`src/rtl/serial_adder_pkg.sv`:
```
// Shared types for the bit-serial adder.
// State encoding and counter sizing helper.
package serial_adder_pkg;

  typedef enum logic [1:0] {
    S_IDLE = 2'd0,
    S_RUN  = 2'd1,
    S_HOLD = 2'd2
  } state_e;

  function automatic int cnt_w(input int w);
    return $clog2(w) + 1;
  endfunction

endpackage

```
`src/rtl/Half_Adder.sv`:
```
// Single-bit half adder cell.
// Two of these plus an OR form one full-adder slice.
module Half_Adder (
  input  logic A,
  input  logic B,
  output logic SUM,
  output logic CARRY
);

  assign SUM   = A ^ B;
  assign CARRY = A & B;

endmodule

```
`src/rtl/serial_adder.sv`:
```
// Bit-serial WIDTH-bit adder, LSB first, one slice.
// Operands in and result out over valid/ready handshakes.
module serial_adder
  import serial_adder_pkg::*;
#(
  parameter int WIDTH = 8
) (
  input  logic             CLK,
  input  logic             RST,
  input  logic             START_VALID,
  output logic             START_READY,
  input  logic [WIDTH-1:0] A,
  input  logic [WIDTH-1:0] B,
  input  logic             CIN,
  output logic [WIDTH-1:0] RESULT,
  output logic             COUT,
  output logic             DONE_VALID,
  input  logic             DONE_READY
);

  localparam int CNT_W = cnt_w(WIDTH);
  localparam logic [CNT_W-1:0] LAST = CNT_W'(WIDTH - 1);

  state_e           state_q, state_d;
  logic [CNT_W-1:0] cnt_q, cnt_d;
  logic             carry_q, carry_d;
  logic [WIDTH-1:0] sha_q, sha_d;
  logic [WIDTH-1:0] shb_q, shb_d;
  logic [WIDTH-1:0] res_q, res_d;
  logic             cout_q, cout_d;

  logic s1, c1, s2, c2, nxt_carry;

  Half_Adder u_ha1 (
    .A    (sha_q[0]),
    .B    (shb_q[0]),
    .SUM  (s1),
    .CARRY(c1)
  );

  Half_Adder u_ha2 (
    .A    (s1),
    .B    (carry_q),
    .SUM  (s2),
    .CARRY(c2)
  );

  assign nxt_carry = c1 | c2;

  assign START_READY = (state_q == S_IDLE);
  assign DONE_VALID  = (state_q == S_HOLD);
  assign RESULT      = res_q;
  assign COUT        = cout_q;

  always_comb begin
    state_d = state_q;
    cnt_d   = cnt_q;
    carry_d = carry_q;
    sha_d   = sha_q;
    shb_d   = shb_q;
    res_d   = res_q;
    cout_d  = cout_q;
    unique case (state_q)
      S_IDLE: begin
        if (START_VALID && START_READY) begin
          sha_d   = A;
          shb_d   = B;
          carry_d = CIN;
          cnt_d   = '0;
          state_d = S_RUN;
        end
      end
      S_RUN: begin
        // sum bit enters at the MSB so the last bit lands LSB-aligned
        res_d   = (res_q >> 1) | (WIDTH'(s2) << (WIDTH - 1));
        sha_d   = sha_q >> 1;
        shb_d   = shb_q >> 1;
        carry_d = nxt_carry;
        cnt_d   = cnt_q + CNT_W'(1);
        if (cnt_q == LAST) begin
          cout_d  = nxt_carry;
          state_d = S_HOLD;
        end
      end
      S_HOLD: begin
        if (DONE_READY) state_d = S_IDLE;
      end
      default: state_d = S_IDLE;
    endcase
  end

  always_ff @(posedge CLK) begin
    if (RST) begin
      state_q <= S_IDLE;
      cnt_q   <= '0;
      carry_q <= 1'b0;
      sha_q   <= '0;
      shb_q   <= '0;
      res_q   <= '0;
      cout_q  <= 1'b0;
    end else begin
      state_q <= state_d;
      cnt_q   <= cnt_d;
      carry_q <= carry_d;
      sha_q   <= sha_d;
      shb_q   <= shb_d;
      res_q   <= res_d;
      cout_q  <= cout_d;
    end
  end

endmodule

```
`config.mk`:
```
export PLATFORM = ihp-sg13g2
export DESIGN_NAME = serial_adder
export DESIGN_NICKNAME = d
export VERILOG_FILES = /design/src/rtl/serial_adder_pkg.sv /design/src/rtl/Half_Adder.sv /design/src/rtl/serial_adder.sv
export SDC_FILE = /design/constraint.sdc
export NUM_CORES = 1
export LEC_CHECK = 0
export ABC_AREA = 1
export BUFFER_PORTS_ARGS = -buffer_cell sg13g2_buf_2
export CAP_MARGIN = 20
export CORE_MARGIN = 35
export CORE_UTILIZATION = 35
export CTS_CLUSTER_DIAMETER = 50
export DETAILED_ROUTE_END_ITERATION = 10
export HOLD_SLACK_MARGIN = 0.02
export SYNTH_ARGS = -nofsm -noshare
export SYNTH_HDL_FRONTEND = slang
export SYNTH_SLANG_ARGS = --single-unit
```
`constraint.sdc`:
```
create_clock -name CLK -period 1.15 [get_ports CLK]
set_input_delay 0.1725 -clock CLK [delete_from_list [all_inputs] [get_ports CLK]]
set_output_delay 0.1725 -clock CLK [all_outputs]
set_load 0.05 [all_outputs]
```
==> results.md, run 1 <==
* Run status: completed
* Max Freq at a little under 1 GHz
* # port buffers at 31
* Cell area after layout at 3450 sq um
* Crit-path max cell delay at around 0.21 ns
* CP Max Fanout at 7
* Root Driver: buf_4
* Fillers at 479
* Hold_buf cts at 0
* Metal2 WL at approximately 2.9 mm
* TritonCTS sink count at 32
* Final setup fails at 0
* DRC at 0
* Fin nets at approximately 280
* Pwr Total at 2.41 mW
* TritonCTS clock tree: done
* Sw Share at 18.3%
* Critical-path cell list: inv_2 -> nor2_1 -> buf_1 -> buf_1 -> nor2b_1 -> a21oi_1 -> a21oi_1
* Die area at ~25000 sq um
* Area contributors post-synth: dfrbpq_1 (56%), a21oi_1 (13%), o21ai_1 (8.2%)
* CP delay by family, top: buffers and inverters
* Placed instance count at ~240
* Maximum vdd drop at between 7 and 8 mV
* Detailed-route via count at between 1000 and 1500
* Post-synth cell types at 19
* CP Class: reg -> reg
* Post-route worst setup slack at about 0.12 ns
* Worst skew pair latency at ~0.23 ns
* Average wire per standard cell at about 21 um
* Post-route clock skew at around 0.0023 ns
* Seq/Total Area, Yosys at between 50% and 60%
* DR WL Metal3 at roughly 2.3 mm
* Drt total wl at ~5.3 mm
* Final core utilization at 46.7%
* Cells after Synth at roughly 170
* Int Pwr at about 2 mW
* Die Span Y at about 160 um
* Static leakage at ~250 nW
* CTS Buf Count at 9
* Routed vias/inst at between 5 and 6
* Area leader, netlist: dfrbpq_1
* Final hold viol count at 0
* Slowest cell on the critical path: dfrbpq_1
* ANT cells at 0
* Initial antenna violation count at 0
* Netlist Area Pre-Place at ~2800 sq um
* DRT Pass-1 Iters at 4
* Setup bufs post-CTS at 0
* Clock Power Share at ~23%
* Slew @ Worst Pin at approximately 0.16 ns
* Tcrit/Tclk final at about 90%
* Post-cts sizing count at 0
* Syn avg cell area at around 16 sq um
* Largest net degree at the start of global routing at 9
* Post-synth top flop: dfrbpq_1
* WP buf/inv at 3
* PD cells at approximately 700 nW/um^2
* Place WS at ~0.13 ns
* Req. time, crit path at ~1.3 ns
* Sequential Power Share at roughly 67%
* GRT overflow at 0
* Synth top area share at 56.4%
* Synth top cells by count: a21oi_1 (40), dfrbpq_1 (32), o21ai_1 (25)
* Metal4 Wirelength at ~70 um
* Site Rows at 22
* Combinational share of power at approximately a tenth
* Most frequent cell after synthesis: a21oi_1
* Synthesis warning total at 1
* Max H-tree Level at 3
* Sw power at approximately 0.44 mW
* Num tapcells at 0
* Maximum clock path buffer count at 2
* GP Congestion at 0.496
* Post-route insts no fill at between 200 and 300
* DR iter-0 viols at between 70 and 80
* Crit end category: register
* Effective utilization at floorplan at a little under two fifths
* Vias in the first global route at between 1000 and 1500
* Worst Setup Start Kind: register
* Routed Antenna Nets at 0
* Worst Path Arrival at between 1 and 1.5 ns
* Hold crit path type: in -> reg
* Max-slew violation count at 0
* Area growth syn-to-layout at 24.0%
* Fin Setup TNS at 0 ns
* HPWL after DPL at approximately 4.3 mm
* Overall routing resource usage at approximately 3.0%
* Clock Pin Slew Worst Setup and Hold Paths at ~0.04 ns
* Area after DPL at roughly 3300 sq um
* Share of cells above drive strength 1 at approximately 18%
* RSZ-0062 raised after global routing: no
* Rel. slew slack at between 90% and 100%
* Max-fanout violation count at 0
* Seq cells post-synth at 32
* Global-route wire length before repair at between 8 and 9 mm
* Top Ports at 32
* Min Tclk post-route at 1.03 ns
* Core Region at 7380 sq um
* Die X at around 160 um
* # Max-Cap Violations at 0
* Fin Hold WS at between 0.1 and 0.15 ns
-- placed cells by master (no fill, tap or decap) --
master | Yosys | routed
buf_2 | 5 | 33
o21ai_1 | 25 | 25
nand2_1 | 8 | 8
nand3_1 | 3 | 3
inv_2 | 3 | 3
nand2b_1 | 2 | 2
inv_1 | 15 | 15
a21oi_1 | 40 | 40
nor2_1 | 11 | 11
nor2b_1 | 15 | 15
a22oi_1 | 2 | 2
and2_1 | 1 | 1
xor2_1 | 1 | 1
tiehi | 1 | 32
buf_4 | 2 | 9
buf_1 | 3 | 15
dfrbpq_1 | 32 | 32
nor3_2 | 1 | 1
nor3_1 | 4 | 4
-- sequential cells by signal, indices dropped and copies added (netlist names) --
signal and count:
carry_q 1, cnt_q 4, shb_q 8, state_q 2
sha_q 8, RESULT 8, COUT 1
-- kinds of logic after synthesis --
kind of cell | after synthesis | share of synthesized area, %
other | 1 | 0.261
AND/OR/NAND/NOR | 45 | 13.7
XOR/XNOR | 1 | 0.522
AO/OA/AOI/OAI | 67 | 22.0
buffers and inverters | 28 | 7.18
flip-flops | 32 | 56.4
-- per-layer routing --
| layer | vias up | part of all wire (%) | track usage, % |
|---|---|---|---|
| Metal1 | 730 | - | - |
| Metal2 | 531 | 55 | 7.35 |
| Metal3 | 16 | 44 | 4.93 |
| Metal4 | 0 | 1.3 | 0 |
| Metal5 | - | 0 | 0 |
-- cell type report --
cell class | count | area [sq um] | share of cell area (%)
sequential | 32 | 1570 | 45.4
multi-input combinational | 113 | 1010 | 29.2
timing repair buffer | 48 | 408 | 11.8
tie | 32 | 232 | 6.73
clock buffer | 9 | 131 | 3.79
inverter | 18 | 103 | 3.00
-- power by group through the flow --
| stage | clock network, mW | logic, mW | registers [mW] |
|---|---|---|---|
| 2_1_floorplan | 0 | 0.138 | 1.67 |
| 3_3_place_gp | 0 | 0.240 | 1.64 |
| 3_5_place_dp | 0 | 0.244 | 1.64 |
| 4_1_cts | 0.567 | 0.245 | 1.63 |
| 5_1_grt | 0.615 | 0.274 | 1.63 |
| 6_report | 0.544 | 0.242 | 1.62 |
-- worst register-to-register path, delay by kind of cell, from the launching register on --
family                 cells  stage delay, ns
buffers and inverters      3            0.38
DFF                        1            0.21
and+or+nand+nor            2            0.17
AOI/OAI and AO/OA          2            0.15
-- worst paths after layout --
kind | start | endpoint | slack [ns] | cells past startpoint
worst max-delay path | state_q[0] | shb_q[3] | 0.12 | 7
worst max register to register | state_q[0] | shb_q[3] | 0.12 | 7
worst min register to register | RESULT[5] | RESULT[4] | 0.30 | 2
worst min-delay path | RST | state_q[1] | 0.11 | 2
Power figures use the tool's default switching activity.
==> run 2: changes to the inputs <==
--- a/config.mk
+++ b/config.mk
@@ -13,6 +13,8 @@
 export CTS_CLUSTER_DIAMETER = 50
 export DETAILED_ROUTE_END_ITERATION = 10
 export HOLD_SLACK_MARGIN = 0.02
+export PLACE_DENSITY_LB_ADDON = 0.25
+export SLEW_MARGIN = 10
 export SYNTH_ARGS = -nofsm -noshare
 export SYNTH_HDL_FRONTEND = slang
 export SYNTH_SLANG_ARGS = --single-unit
==> run 2 against run 1 <==
  * Sequential power about the same
  * Routed wire length down 3.1%
  * Die area unchanged
  * Register-to-register slack better by 0.03 ns
  * Cell area down 0.10%
  * Global-route usage down 0.11 points
  * First-iteration DRC count down 28%
  * Setup slack better by 0.033 ns
  * Non-clock buffer count down 1
  * Sequential cell count unchanged
  * Largest cell class unchanged
==> results.md, run 2 (synthesis results as in run 1) <==
* Tcrit/Tclk final at 86.7% (-2.9 points)
* Vias in the first global route at 1282 (-3.8%)
* TritonCTS sink count at 32 (unchanged)
* Max Freq at 1.00 GHz (+3.4%)
* Most common cell after layout, fill and taps aside: a21oi_1
* Hold_buf cts at 0 (unchanged)
* TritonCTS clock tree: done
* Max-fanout violation count at 0 (unchanged)
* Post-route worst setup slack at 0.153 ns (+0.0334 ns)
* CP Max Fanout at 8 (+1)
* Site Rows at 22 (unchanged)
* Crit end category: register
* Final setup fails at 0 (unchanged)
* Routed Antenna Nets at 0 (unchanged)
* GRT overflow at 0 (unchanged)
* Most frequent CP cell: a21oi_1
* Setup bufs post-CTS at 0 (unchanged)
* Max H-tree Level at 3 (unchanged)
* Average wire per standard cell at 20.6 um (-2.8%)
* Post-route insts no fill at 251 (-0.40%)
* Maximum vdd drop at 3.19 mV (-55%)
* Critical-path cell list: inv_2 -> nor2_1 -> buf_2 -> buf_1 -> nor2b_1 -> a21oi_1 -> a21oi_1
* Run status: completed
* DR iter-0 viols at 56 (-28%)
* Min Tclk post-route at 0.997 ns (-0.0334 ns)
* Metal4 Wirelength at 32 um (-54%)
* RSZ-0062 raised after global routing: no
* Core Region at 7380 sq um (unchanged)
* Static leakage at 256 nW (+1.6%)
* DRC at 0 (unchanged)
* # port buffers at 31 (unchanged)
* Num tapcells at 0 (unchanged)
* Slowest cell on the critical path: dfrbpq_1
* DR WL Metal3 at 2.25 mm (-3.7%)
* Top Ports at 32 (unchanged)
* Rel. slew slack at 93.4% (-0.18 points)
* Req. time, crit path at 1.24 ns (about the same)
* Overall routing resource usage at 2.90% (-0.11 points)
* Die Span Y at 159 um (unchanged)
* Largest net degree at the start of global routing at 9 (unchanged)
* Global-route wire length before repair at 8.06 mm (-2.6%)
* Drt total wl at 5.18 mm (-3.1%)
* Area growth syn-to-layout at 23.9%
* HPWL after DPL at 4.21 mm (-2.0%)
* Post-cts sizing count at 0 (unchanged)
* Max-slew violation count at 0 (unchanged)
* Fin Setup TNS at 0 ns (unchanged)
* PD cells at 696 nW/um^2 (-0.37%)
* Crit-path max cell delay at 0.21 ns (about the same)
* Initial antenna violation count at 0 (unchanged)
* Die X at 159 um (unchanged)
* DRT Pass-1 Iters at 4 (unchanged)
* Place WS at 0.152 ns (+0.0191 ns)
* Routed vias/inst at 4.87 (-3.9%)
* Fin nets at 274 (-0.36%)
* Worst Setup Start Kind: register
* Cell area after layout at 3450 sq um (-0.10%)
* # Max-Cap Violations at 0 (unchanged)
* Final hold viol count at 0 (unchanged)
* Detailed-route via count at 1222 (-4.3%)
* Share of cells above drive strength 1 at 19.1% (+0.87 points)
* Maximum clock path buffer count at 2 (unchanged)
* Worst Path Arrival at 1.09 ns (-0.04 ns)
* CP delay by family, top: buffers and inverters
* GP Congestion at 0.491 (-0.85%)
* Clock Pin Slew Worst Setup and Hold Paths at 0.04 ns (about the same)
* WP buf/inv at 3 (unchanged)
* Placed instance count at 242 (-0.41%)
* Worst skew pair latency at 0.22 ns (about the same)
* Metal2 WL at 2.90 mm (-1.5%)
* Area after DPL at 3310 sq um (-0.11%)
* Most frequent cells in the layout: a21oi_1 (40), buf_2 (35), dfrbpq_1 (32), tiehi (32), o21ai_1 (25)
* Effective utilization at floorplan at 37.7% (unchanged)
* Hold crit path type: in -> reg
* Slew @ Worst Pin at 0.164 ns (+0.00453 ns)
* Root Driver: buf_4
* ANT cells at 0 (unchanged)
* CTS Buf Count at 9 (unchanged)
* Die area at 25300 sq um (unchanged)
* Post-route clock skew at 0.00402 ns (+0.00170 ns)
* CP Class: reg -> reg
run 2: changes by cell type in the layout (fill, tap and decap cells not counted):
cell and delta:
buf_2 +2, buf_1 -3
run 2: per-layer routing:
layer | vias to the layer above | share of wire (%) | track usage (%)
Metal1 | 729 | - | -
Metal2 | 489 | 56 | 7.10
Metal3 | 4 | 43 | 4.74
Metal4 | 0 | 0.62 | 0
Metal5 | - | 0 | 0
run 2: layout make-up:
type,count,area (sq um)
clock buffers,9,131
fillers,466,3940
inverters,18,103
multi-input cells,113,1010
flip-flops and latches,32,1570
tie cells,32,232
repair buffers,47,405
run 2: path summary, 6_finish.rpt:
| path | from | to | slack (ns) | cells past startpoint |
|---|---|---|---|---|
| worst max-delay path | state_q[0] | shb_q[5] | 0.15 | 7 |
| worst max register to register | state_q[0] | shb_q[5] | 0.15 | 7 |
| worst min register to register | RESULT[7] | RESULT[6] | 0.30 | 2 |
| worst min-delay path | RST | state_q[1] | 0.12 | 2 |
run 2: power by group:
group | internal (mW) | total, mW | switching (mW)
clock network | 0.285 | 0.534 | 0.248
registers | 1.59 | 1.62 | 0.0297
logic | 0.0904 | 0.241 | 0.151
total | 1.97 | 2.40 | 0.429
run 2: metrics by stage:
stage	utilization, %	hold slack [ns]	power [mW]
final	46.7	0.124	2.40
after global routing	46.7	0.101	2.50
after CTS	46.7	0.113	2.42
after detailed placement	44.9	0.294	1.88
after global placement	44.9	0.290	1.88
after floorplan	-	0.225	1.80
==> run 3: changes to the inputs <==
--- a/config.mk
+++ b/config.mk
@@ -8,8 +8,11 @@
 export ABC_AREA = 1
 export BUFFER_PORTS_ARGS = -buffer_cell sg13g2_buf_2
 export CAP_MARGIN = 20
+export CELL_PAD_IN_SITES_DETAIL_PLACEMENT = 1
+export CELL_PAD_IN_SITES_GLOBAL_PLACEMENT = 1
 export CORE_MARGIN = 35
 export CORE_UTILIZATION = 35
+export CTS_BUF_LIST = sg13g2_buf_8
 export CTS_CLUSTER_DIAMETER = 50
 export DETAILED_ROUTE_END_ITERATION = 10
 export HOLD_SLACK_MARGIN = 0.02
==> run 3 against run 2 <==
  * Via count is 4.3% higher
  * Sequential power hardly changed
  * Routed wire length is 13% higher
  * Critical path depth stayed put
==> results.md, run 3 (synthesis results as in run 1) <==
* Run status: completed
* # Max-Cap Violations at 0 (unchanged)
* Crit end category: register
* Num tapcells at 0 (unchanged)
* Share of cells above drive strength 1 at 20.7% (+1.6 points)
* Effective utilization at floorplan at 37.7% (unchanged)
* Req. time, crit path at 1.19 ns (-0.05 ns)
* Initial antenna violation count at 0 (unchanged)
* DR iter-0 viols at 44 (-21%)
* Maximum clock path buffer count at 2 (unchanged)
* Clock Pin Slew Worst Setup and Hold Paths at 0.02 ns (-0.02 ns)
* Post-route clock skew at 0.00252 ns (-0.00150 ns)
* DRT Pass-1 Iters at 4 (unchanged)
* Area growth syn-to-layout at 28.2%
* Routed vias/inst at 5.08 (+4.3%)
* Grt Metal4 use at 0% (unchanged)
* Max H-tree Level at 3 (unchanged)
* GP Congestion at 0.493 (+0.24%)
* Die X at 159 um (unchanged)
* Hold crit path type: in -> reg
* Drt total wl at 5.84 mm (+13%)
* Detailed-route via count at 1275 (+4.3%)
* Final hold viol count at 0 (unchanged)
* PD cells at 774 nW/um^2 (+11%)
* Die Span Y at 159 um (unchanged)
* Vias in the first global route at 1399 (+9.1%)
* Fin nets at 274 (unchanged)
* Metal3 global-route usage at 5.51% (+0.77 points)
* Top Ports at 32 (unchanged)
* Maximum vdd drop at 5.30 mV (+66%)
* Gr busiest metal: Metal2
* Largest net degree at the start of global routing at 9 (unchanged)
* Most frequent cells in the layout: a21oi_1 (40), buf_2 (36), dfrbpq_1 (32), tiehi (32), o21ai_1 (25)
* Slew @ Worst Pin at 0.155 ns (-0.00895 ns)
* RSZ-0062 raised after global routing: no
* Rel. slew slack at 93.8% (+0.36 points)
* Max-fanout violation count at 0 (unchanged)
* Routed Antenna Nets at 0 (unchanged)
* Hold_buf cts at 0 (unchanged)
* Site Rows at 22 (unchanged)
* CTS Buf Count at 9 (unchanged)
* TritonCTS sink count at 32 (unchanged)
* Post-route worst setup slack at 0.204 ns (+0.0506 ns)
* Place WS at 0.132 ns (-0.0197 ns)
* Most common cell after layout, fill and taps aside: a21oi_1
* CP Max Fanout at 8 (unchanged)
* DRC at 0 (unchanged)
* TritonCTS clock tree: done
* Area after DPL at 3350 sq um (+1.0%)
* Metal2 GRT Util at 7.71% (+0.61 points)
* Average wire per standard cell at 23.3 um (+13%)
* GRT overflow at 0 (unchanged)
* Fin Setup TNS at 0 ns (unchanged)
* HPWL after DPL at 4.80 mm (+14%)
* Fin Hold WS at 0.177 ns (+0.0527 ns)
* # port buffers at 31 (unchanged)
* Core Region at 7380 sq um (unchanged)
* Min Tclk post-route at 0.946 ns (-0.0506 ns)
* Static leakage at 234 nW (-8.6%)
* Max Freq at 1.06 GHz (+5.3%)
* CP Class: reg -> reg
* Overall routing resource usage at 3.25% (+0.35 points)
* Worst Path Arrival at 0.98 ns (-0.11 ns)
* Tcrit/Tclk final at 82.3% (-4.4 points)
* Max-slew violation count at 0 (unchanged)
* Worst skew pair latency at 0.17 ns (-0.05 ns)
* Die area at 25300 sq um (unchanged)
* Worst Setup Start Kind: register
* Final setup fails at 0 (unchanged)
* ANT cells at 0 (unchanged)
* Cell area after layout at 3570 sq um (+3.5%)
* Global-route wire length before repair at 9.01 mm (+12%)
* Root Driver: buf_8
* Fillers at 529 (+14%)
[run 3: cell count changes in the layout (fill, tap and decap cells not counted)]
cell / delta
nor2_1: -1
buf_2: +1
buf_8: +11
nor2_2: +1
buf_4: -9
buf_1: -3
[run 3: cell type report]
cell class / count / area, sq um / share of cell area [%]
inverters: 18 / 103 / 2.90
clock buffers: 9 / 212 / 5.95
flip-flops and latches: 32 / 1570 / 44.0
multi-input cells: 113 / 1010 / 28.3
repair buffers: 47 / 439 / 12.3
tie cells: 32 / 232 / 6.51
[run 3: stage by stage]
stage / util (%) / total power [mW] / std cells
after global routing: 48.3 / 2.85 / 251
after floorplan: - / 1.80 / 205
after CTS: 48.2 / 2.78 / 251
after global placement: 45.4 / 1.89 / 242
after detailed placement: 45.4 / 1.90 / 242
final: 48.3 / 2.76 / 251
[run 3: worst max-delay path, stage by stage (launching register included)]
cell and delay (ns):
dfrbpq_1 0.21, inv_2 0.05, nor2_2 0.08, buf_2 0.12, buf_2 0.11, buf_8 0.09
o21ai_1 0.06, a21oi_1 0.08
[run 3: worst paths after layout]
check | startpoint | end | slack [ns] | cells past startpoint
worst max-delay path | state_q[0] | RESULT[6] | 0.20 | 7
worst min-delay path | RST | cnt_q[3] | 0.18 | 2
worst max register to register | state_q[0] | RESULT[6] | 0.20 | 7
worst min register to register | RESULT[4] | RESULT[3] | 0.31 | 2
[run 3: timing repair]
action                                  in CTS  in global routing
endpoints found under the setup margin       0                  1
setup buffers                                0                  0
gates resized for setup                      0                  1
[run 3: power by group]
group / internal [mW] / switching [mW] / total, mW
Clock: 0.572 / 0.302 / 0.874
Sequential: 1.60 / 0.0314 / 1.63
Combinational: 0.0984 / 0.157 / 0.255
Total: 2.27 / 0.490 / 2.76
[run 3: layer usage]
layer | wire [um] | part of all wire (%)
Metal4 | 13 | 0.22
Metal3 | 2510 | 43
Metal2 | 3320 | 57
Metal5 | 0 | 0
